$ cat src/rtl/relu_maxpool.sv
// relu_maxpool: ReLU + 2x2/stride-2 streaming max pool over a Q4.6 map.
// Optional feature macro: RELU_EN (clamp negative samples to zero first).
module relu_maxpool #(
  parameter int DATA_WIDTH = 11, // BITS_Q4_6: sign + 4 int + 6 frac
  parameter int MAP_WIDTH  = 8,
  parameter int MAP_HEIGHT = 8
) (
  input  logic                         clk_i,
  input  logic                         reset_i,
  input  logic                         start_i,
  input  logic                         px_rdy_i,
  input  logic signed [DATA_WIDTH-1:0] px_i,
  output logic signed [DATA_WIDTH-1:0] out_px_o,
  output logic                         px_rdy_o,
  output logic                         frame_done_o
);

  localparam int CW = (MAP_WIDTH  > 1) ? $clog2(MAP_WIDTH)  : 1;
  localparam int RW = (MAP_HEIGHT > 1) ? $clog2(MAP_HEIGHT) : 1;
  localparam int BN = MAP_WIDTH / 2;
  localparam int BW = (BN > 1) ? $clog2(BN) : 1;
  localparam logic [CW-1:0] COL_LAST = CW'(MAP_WIDTH - 1);
  localparam logic [RW-1:0] ROW_LAST = RW'(MAP_HEIGHT - 1);

  typedef logic signed [DATA_WIDTH-1:0] px_t;

  function automatic px_t smax(input px_t a, input px_t b);
    return (a > b) ? a : b;
  endfunction

  logic [CW-1:0] col_q, col_d, col_c;
  logic [RW-1:0] row_q, row_d, row_c;
  px_t           hold_q, hold_d, hold_c;
  px_t           out_q, out_d;
  logic          rdy_q, rdy_d;
  logic          done_q, done_d;
  px_t           line_q [BN];
  px_t           line_wdata, line_rdata, v;
  logic          line_we;
  logic [BW-1:0] idx;

  always_comb begin
`ifdef RELU_EN
    v = px_i[DATA_WIDTH-1] ? '0 : px_i;
`else
    v = px_i;
`endif
  end

  always_comb begin
    // start_i restarts the frame; a coincident sample lands at (0,0)
    col_c      = start_i ? '0 : col_q;
    row_c      = start_i ? '0 : row_q;
    hold_c     = start_i ? '0 : hold_q;
    idx        = BW'(col_c >> 1);
    line_rdata = line_q[idx];
    line_wdata = smax(hold_c, v);
    line_we    = 1'b0;
    col_d      = col_c;
    row_d      = row_c;
    hold_d     = hold_c;
    out_d      = out_q;
    rdy_d      = 1'b0;
    done_d     = 1'b0;
    if (px_rdy_i) begin
      unique case ({row_c[0], col_c[0]})
        2'b00: hold_d = v;
        2'b01: line_we = 1'b1;
        2'b10: hold_d = smax(line_rdata, v);
        default: begin
          out_d  = smax(hold_c, v);
          rdy_d  = 1'b1;
          done_d = (row_c == ROW_LAST) && (col_c == COL_LAST);
        end
      endcase
      if (col_c == COL_LAST) begin
        col_d = '0;
        row_d = (row_c == ROW_LAST) ? '0 : row_c + 1'b1;
      end else begin
        col_d = col_c + 1'b1;
      end
    end
  end

  always_ff @(posedge clk_i or posedge reset_i) begin
    if (reset_i) begin
      col_q  <= '0;
      row_q  <= '0;
      hold_q <= '0;
      out_q  <= '0;
      rdy_q  <= 1'b0;
      done_q <= 1'b0;
    end else begin
      col_q  <= col_d;
      row_q  <= row_d;
      hold_q <= hold_d;
      out_q  <= out_d;
      rdy_q  <= rdy_d;
      done_q <= done_d;
    end
  end

  // Written on every even row before the odd row reads it; no reset needed
  always_ff @(posedge clk_i) begin
    if (line_we) line_q[idx] <= line_wdata;
  end

  assign out_px_o     = out_q;
  assign px_rdy_o     = rdy_q;
  assign frame_done_o = done_q;

endmodule

$ cat config.mk
export PLATFORM = ihp-sg13g2
export DESIGN_NAME = relu_maxpool
export DESIGN_NICKNAME = d
export VERILOG_FILES = /design/src/rtl/relu_maxpool.sv
export SDC_FILE = /design/constraint.sdc
export NUM_CORES = 1
export LEC_CHECK = 0
export ABC_CLOCK_PERIOD_IN_PS = 3900
export BUFFER_PORTS_ARGS = -buffer_cell sg13g2_buf_2
export CAP_MARGIN = 10
export CELL_PAD_IN_SITES_DETAIL_PLACEMENT = 1
export CELL_PAD_IN_SITES_GLOBAL_PLACEMENT = 2
export CORE_UTILIZATION = 44
export CTS_CLUSTER_SIZE = 6
export DETAILED_ROUTE_END_ITERATION = 8
export PLACE_DENSITY_LB_ADDON = 0.1
export SYNTH_ARGS = -nofsm -noshare
export SYNTH_HDL_FRONTEND = slang
export SYNTH_SLANG_ARGS = --single-unit
$ cat constraint.sdc
create_clock -name clk_i -period 3.9 [get_ports clk_i]
set_input_delay 0.585 -clock clk_i [delete_from_list [all_inputs] [get_ports clk_i]]
set_output_delay 0.585 -clock clk_i [all_outputs]
set_load 0.1 [all_outputs]
### Word level (Yosys, flattened, before mapping)

Memories as Yosys holds them, arrays and structs flattened.
Cells that the tools add are included.

* bits in registers: 30
* bits in writable memories: 44
* output and inout port bits: 13
* word-level logic and storage cells: 40
* memories: 1

* add/subtract/negate cells: 2
* order comparisons: 2
* equal/unequal tests: 4
* muxes and demuxes: 20
* bitwise gates (word level): 1
* reductions and logical operators: 4

Memory list
* line_q: words 4, width 11, read ports 1, clocked after Yosys merged registers in 0, write ports 1, line 37 `px_t line_q [BN];`

Operators by type and width (number)
* 11-bit 2-to-1 mux: 4
* 11-bit greater-than comparator: 2
* 11-bit one-hot mux with 2 select lines: 1
* 3-bit 2-to-1 mux: 7
* 1-bit 2-to-1 mux: 8
* 3-bit by 1-bit adder with 3-bit output, second input constant: 2
* 3-bit equality test, second input constant: 2
* 3-bit OR reduction: 1
* 2-bit by 1-bit equality test with 1-bit output, second input constant: 1
* 2-bit equality test, second input constant: 1
* 2-bit zero test: 1
* 2-bit AND reduction: 1
* 1-bit logical AND: 1
* 1-bit inverter: 1

### Longest topological paths before layout

Gate-level depths: netlist of run 1.

* depth in word-level cells: 6
* depth in mapped cells: 13

### Worst setup path before layout of run 1

Ideal clock, no wire load.

* path type: input port to flip-flop
* start: input port start_i
* end: register hold_q[0]
* data arrival time: 1.851 ns
* setup slack: 1.932 ns
* cell stages on the path: 11
* cells stage by stage: buf_8 -> nand2b_2 -> o21ai_1 -> a221oi_1 -> o21ai_1 -> a221oi_1 -> or3_1 -> a221oi_1 -> a21o_1 -> buf_8 -> a21o_1

* cells in the longest elaborated chain, start to end: 6

RTL lines
* start: declaration: line 10 `input logic start_i,`
* 3-bit 2-to-1 mux: line 52 `col_c = start_i ? '0 : col_q;`
* memory 4 x 11 bit
* 11-bit greater-than comparator: line 28 `return (a > b) ? a : b;`
* 11-bit 2-to-1 mux: line 28
* 11-bit one-hot mux with 2 select lines: line 66 `unique case ({row_c[0], col_c[0]})`
* 11-bit 2-to-1 mux *: line 65 `if (px_rdy_i) begin`
* via hold_d[0]: line 33 `px_t hold_q, hold_d, hold_c;`
* end signal: assignment: line 96 `hold_q <= hold_d;`
* end: declaration: line 33

Mark *: on every way through the listed nets, which the timed path passes. The rest lies on a longest branch.
A chain may end at the register's enable or synchronous reset.

### Final worst setup path of run 1

* start: register col_q[2]
* end: register hold_q[5]

* cells in the longest elaborated chain, start to end: 6

RTL lines
* start: declaration: line 31 `logic [CW-1:0] col_q, col_d, col_c;`
* start signal: assignment: line 94 `col_q <= col_d;`
* 3-bit 2-to-1 mux *: line 52
* memory 4 x 11 bit *
* 11-bit greater-than comparator: line 28
* 11-bit 2-to-1 mux *: line 28
* 11-bit one-hot mux with 2 select lines *: line 66
* 11-bit 2-to-1 mux *: line 65
* via hold_d[5]: line 33

Marks and branches as above.

==> metrics.txt, run 1 <==
Final HPWL DP 13700 µm; die width 169 µm; post-route cell area 0.00869 mm²; Root Buffer buf_4; DR vias 3796; Slew HR 73.3%; I/O pin total 28; Bufs and invs on worst path 4; Critical-path top delay cell a221oi_1; wl on Metal2 9060 µm; Placed Cells incl. Taps 575; share of layout cells above drive strength 1 7.86%; Worst Setup Start Kind flop; H-Tree Level Count 4; max-fanout violation count 1; TritonCTS clock tree built; Layout Cells excl Fill 598; clock-pin slew on the worst setup and hold paths 0.03 ns; Fmax 335 MHz; std cell rows 35; largest net degree at the start of global routing 17; violated checks fanout limit; Main synth FF type dfrbpq_1; LEAKAGE 542 nW; Final #Nets 609; first-pass GRT wire length 28000 µm; GPL Wtd Cong 0.494; PD cells 266 mW/mm²; initial antenna violation count 0; ANT cells 0; Worst EP arrival 3.20 ns; MaxCap Viol Count 0; total clock sinks 74; Critical Path Fanout Max 8; Worst-Margin Slew 0.671 ns; Peak supply drop 3330 µV; starting density of the core 44.7%; R2R depth 13; gr ovfl total 0; Syn Inst Count 511; crit-path cells buf_1 > buf_1 > buf_1 > nand2b_1 > nand3_1 > a22oi_1 > a22oi_1 > o21ai_1 > nand2_1 > a221oi_1 > a21o_1 > buf_1 > a21o_1; CTS Buf Count 17; Die Span Y 169 µm; Layout Skew 0.0173 ns; # Post-CTS Setup Buffers 0; Syn Std Cell Area 0.00790 mm²; critical path's largest stage delay 0.56 ns; RSZ-0062 raised after global routing false; status complete, but fails checks; hold-fix buffers at CTS 0; Setup Crit Path Kind flop to flop; maximum buffer depth of the clock tree 2; Unique masters post-synth 33; Slew Viols, Final 0; Die Area 0.0286 mm²; vias in the first global route 4132; most common cell after layout, fill and taps aside dfrbpq_1; most frequent cells in the layout dfrbpq_1, nor2_1, a21oi_1, tiehi; port bufs 27; Crit. path cell count 13; Crit path max-delay family compound AO/OA/AOI/OAI gates; Synth-to-Final Area Change 9.99%; Detailed Route Iter0 Violations 149; Hold WC Path Type flop to flop; Pre-Repair DR Iteration Count 4; min Tclk post-route 2.98 ns; Fin. Hold Viols 0; Tot GR Track Use 8.83%; most frequent CP cell buf_1; Warnings, synthesis 1; Routed WL 17700 µm; Seq cells post-synth 74; Worst Setup End Kind flop; setup TNS 0 ns; Skew-Pair Late Insertion Delay 0.34 ns; post-CTS sizing 0; Post-route DRC 0; hold path depth 1; Mean Syn Cell Area 15.5 µm²; Required @ worst endpoint 4.12 ns; Metal4 wire length 581 µm; drt wl/cell 29.7 µm; DR vias/cell 6.35; Core Area 0.0177 mm²; placed instance area 0.00826 mm²; fin crit share 76.5%; tap cells 0; Routed Antenna Nets 0; # setup viols final 0; Metal3 WL post-DR 8020 µm; sequential element share of the synthesized area 45.9%
## worst paths after layout
path	start	endpoint	slack (ns)
min	row_q[1]	frame_done_o	0.30
min reg2reg	row_q[1]	frame_done_o	0.30
max reg2reg	col_q[2]	hold_q[5]	0.92
min in group asynchronous	reset_i	out_px_o[1]	0.48
max	col_q[2]	hold_q[5]	0.92
max in group asynchronous	reset_i	row_q[1]	2.60
## synth_stat cells, types with 4 or more instances
cell	n	area (µm²)
xnor2_1	12	174
nand2b_1	19	172
nand4_1	10	109
buf_1	30	218
nand2_1	18	131
and2_1	11	99.8
a221oi_1	8	116
nand3_1	9	81.6
a21oi_1	61	553
dfrbpq_1	74	3630
or2_1	9	81.6
a22oi_1	32	347
a21o_1	18	229
buf_2	9	81.6
nor2b_1	17	154
buf_4	4	58.1
buf_8	4	94.3
mux2_1	16	290
o21ai_1	42	381
nor2_1	67	486
xor2_1	4	58.1
inv_1	18	98.0
## sequential cells by signal, summed over array words and instances (netlist names)
| name | count |
|---|---|
| line_q | 44 |
| hold_q | 11 |
| out_px_o | 11 |
| col_q | 3 |
| row_q | 3 |
| frame_done_o | 1 |
| px_rdy_o | 1 |
## through the flow
stage	worst slack, ns	power, mW	hold WS [ns]	utilization, %
after floorplan	1.93	1.67	0.271	-
final	0.916	2.31	0.305	49.2
after detailed placement	0.869	1.79	0.292	46.8
after CTS	0.945	2.33	0.304	49.2
after global placement	0.960	1.77	0.290	46.8
after global routing	0.759	2.43	0.315	49.2
## per-layer routing
| metal | vias to the layer above | part of all wire [%] | track usage [%] |
|---|---|---|---|
| Metal5 | - | 0.42 | 0 |
| Metal4 | 5 | 3.3 | 0.192 |
| Metal3 | 62 | 45 | 14.1 |
| Metal2 | 1783 | 51 | 22.0 |
| Metal1 | 1946 | - | - |
## cells by family after synthesis
family	Yosys count	synth area share (%)
simple gates	176	19.2
xor+xnor	16	2.94
mux	16	3.68
buf+inv	67	7.63
other cells	1	0.0919
compound gates	161	20.6
flops	74	45.9
## worst register-to-register path: cells and delay by family, from the launching register on
family | cells | stage delay, ns
AOI/OAI and AO/OA | 6 | 1.48
buffers and inverters | 4 | 0.89
DFF | 1 | 0.24
and+or+nand+nor | 3 | 0.27
## area by class of cell
type | count | area, µm²
Fill cell | 1251 | 8970
Multi-Input combinational cell | 369 | 3660
Sequential cell | 74 | 3630
Timing Repair Buffer | 69 | 550
Clock buffer | 17 | 392
Tie cell | 44 | 319
Inverter | 19 | 105
Clock inverter | 6 | 32.7
## power by group
part	switching (mW)	total [mW]	internal (mW)
sequential	0.0748	1.32	1.25
clock	0.215	0.529	0.314
combinational	0.273	0.463	0.190
Power figures use the tool's default switching activity.
==> run 2, diff against run 1 <==
--- a/config.mk
+++ b/config.mk
@@ -5,12 +5,12 @@
 export SDC_FILE = /design/constraint.sdc
 export NUM_CORES = 1
 export LEC_CHECK = 0
-export ABC_CLOCK_PERIOD_IN_PS = 3900
+export ABC_CLOCK_PERIOD_IN_PS = 2500
 export BUFFER_PORTS_ARGS = -buffer_cell sg13g2_buf_2
 export CAP_MARGIN = 10
 export CELL_PAD_IN_SITES_DETAIL_PLACEMENT = 1
 export CELL_PAD_IN_SITES_GLOBAL_PLACEMENT = 2
-export CORE_UTILIZATION = 44
+export CORE_UTILIZATION = 37
 export CTS_CLUSTER_SIZE = 6
 export DETAILED_ROUTE_END_ITERATION = 8
 export PLACE_DENSITY_LB_ADDON = 0.1
==> constraint.sdc (replaced) <==
create_clock -name clk_i -period 2.5 [get_ports clk_i]
set_input_delay 0.375 -clock clk_i [delete_from_list [all_inputs] [get_ports clk_i]]
set_output_delay 0.375 -clock clk_i [all_outputs]
set_load 0.1 [all_outputs]
==> metrics.txt, run 2 (same netlist as run 1, synthesis figures left out) <==
status complete, but fails checks; maximum buffer depth of the clock tree 2 (unchanged); std cell rows 38 (+8.6%); most common cell after layout, fill and taps aside dfrbpq_1; DR vias/cell 6.38 (+0.47%); Peak supply drop 4190 µV (+26%); critical path's largest stage delay 0.25 ns (-0.31 ns); Bufs and invs on worst path 3 (-1); Setup Crit Path Kind flop to flop; Seq pwr share 49.5% (-7.6 points); most frequent cells in the layout dfrbpq_1, nor2_1, a21oi_1, buf_1, tiehi; Most flops, register line_q; MaxCap Viol Count 0 (unchanged); Layout Cells excl Fill 614 (+2.7%); initial antenna violation count 0 (unchanged); Comb pwr share 17.4% (-2.6 points); internal power 3.22 mW (+84%); CTS Buf Count 17 (unchanged); die width 181 µm (+7.2%); Placed Cells incl. Taps 591 (+2.8%); ANT cells 0 (unchanged); Core Area 0.0209 mm² (+18%); I/O pin total 28 (unchanged); Pre-Repair DR Iteration Count 4 (unchanged); clock power share 33.2% (+10 points); Layout Skew 0.00601 ns (-0.0113 ns); fin crit share 88.9% (+12 points); PnR Total Power 4.17 mW (+81%); most frequent CP cell buf_1; Die Area 0.0328 mm² (+15%); Crit path max-delay family compound AO/OA/AOI/OAI gates; RSZ-0062 raised after global routing false; Metal4 wire length 254 µm (-56%); Root Buffer buf_8; Fmax 450 MHz (+34%); Slew Viols, Final 0 (unchanged); Required @ worst endpoint 2.68 ns (-1.44 ns); largest net degree at the start of global routing 17 (unchanged); Worst-Margin Slew 0.475 ns (-0.196 ns); vias in the first global route 4184 (+1.3%); Worst Setup Start Kind flop; starting density of the core 37.8% (-6.9 points); Post-route DRC 0 (unchanged); min Tclk post-route 2.22 ns (-0.760 ns); Hold WC Path Type primary input to flop; Routed WL 18300 µm (+3.3%); Critical-path top delay cell dfrbpq_1; # Post-CTS Setup Buffers 0 (unchanged); Fin. Hold Viols 0 (unchanged); Skew-Pair Late Insertion Delay 0.30 ns (-0.04 ns); Slew HR 81.1% (+7.8 points); H-Tree Level Count 4 (unchanged); Critical Path Fanout Max 7 (-1); LEAKAGE 722 nW (+33%); violated checks fanout limit; max-fanout violation count 1 (unchanged); hold-fix buffers at CTS 0 (unchanged); Worst Setup End Kind flop; gr ovfl total 0 (unchanged); GPL Wtd Cong 0.477 (-3.4%); share of layout cells above drive strength 1 8.79% (+0.94 points); PD cells 454 mW/mm² (+70%); setup TNS 0 ns (unchanged); Final HPWL DP 14300 µm (+4.1%); drt wl/cell 29.8 µm (+0.65%); switch share 22.9% (-1.4 points); max FFs per register 44 (unchanged); # setup viols final 0 (unchanged); Net Sw Power 0.956 mW (+70%); Final #Nets 625 (+2.6%); post-CTS sizing 0 (unchanged); Worst EP arrival 2.41 ns (-0.79 ns); TritonCTS clock tree built; Synth-to-Final Area Change 16.5%; clock-pin slew on the worst setup and hold paths 0.03 ns (about the same); tap cells 0 (unchanged); first-pass GRT wire length 28700 µm (+2.5%); Tot GR Track Use 7.80% (-1.0 points); Detailed Route Iter0 Violations 207 (+39%); total clock sinks 74 (unchanged); Routed Antenna Nets 0 (unchanged); Metal3 WL post-DR 8650 µm (+7.9%); wl on Metal2 9420 µm (+4.0%); DR vias 3916 (+3.2%); port bufs 27 (unchanged); crit-path cells buf_1 > nor2b_2 > a22oi_1 > o21ai_1 > xnor2_1 > a221oi_1 > or3_1 > a221oi_1 > buf_1 > buf_1 > o21ai_1 > a21o_1; Die Span Y 181 µm (+7.2%)
run 2: changes by cell type in the layout (fill, tap and decap cells not counted):
cell / delta
buf_16: +16
buf_2: +5
buf_1: +9
buf_4: -1
buf_8: -13
run 2: area by class of cell:
class	instances	area, µm²
tie	44	319
sequential	74	3630
inverter	19	105
fill	1484	11700
multi-input combinational	369	3660
timing repair buffer	85	708
clock inverter	6	32.7
clock buffer	17	749
run 2: final timing paths:
path,end,cells past startpoint,slack [ns],startpoint
max reg2reg,hold_q[6],12,0.28,col_q[1]
min in group asynchronous,out_px_o[2],2,0.48,reset_i
min,col_q[0],2,0.28,px_rdy_i
max,hold_q[6],12,0.28,col_q[1]
min reg2reg,out_px_o[7],2,0.30,out_px_o[7]
max in group asynchronous,col_q[1],4,1.54,reset_i
run 2: metrics by stage:
stage,setup WS [ns],utilization [%],instance area (µm²),hold WS (ns)
after global placement,0.171,40.3,8420,0.290
after floorplan,0.742,-,8210,0.271
after CTS,0.227,44.1,9200,0.274
after detailed placement,0.0972,40.3,8420,0.293
after global routing,0.104,44.1,9200,0.273
final,0.277,44.1,9200,0.280
run 2: power groups by stage:
| stage | clock network (mW) | logic, mW | registers, mW |
|---|---|---|---|
| after floorplan | 0 | 0.555 | 2.05 |
| after global placement | 0 | 0.708 | 2.08 |
| after detailed placement | 0 | 0.722 | 2.08 |
| after CTS | 1.41 | 0.729 | 2.07 |
| after global routing | 1.47 | 0.818 | 2.09 |
| final | 1.38 | 0.725 | 2.07 |
run 2: routing by layer:
metal   vias up  share of wire (%)  global-route usage [%]
Metal1     1988                  -                       -
Metal4        0                1.4                  0.0136
Metal3       49                 47                    13.2
Metal5        -                  0                       0
Metal2     1879                 51                    18.6
run 2: worst register-to-register path: cells and delay by family, from the launching register on:
kind / cells / stage delay [ns]
XOR/XNOR: 1 / 0.13
AND/OR/NAND/NOR: 2 / 0.40
buffers and inverters: 3 / 0.57
AO/OA/AOI/OAI: 6 / 0.76
flip-flops: 1 / 0.25
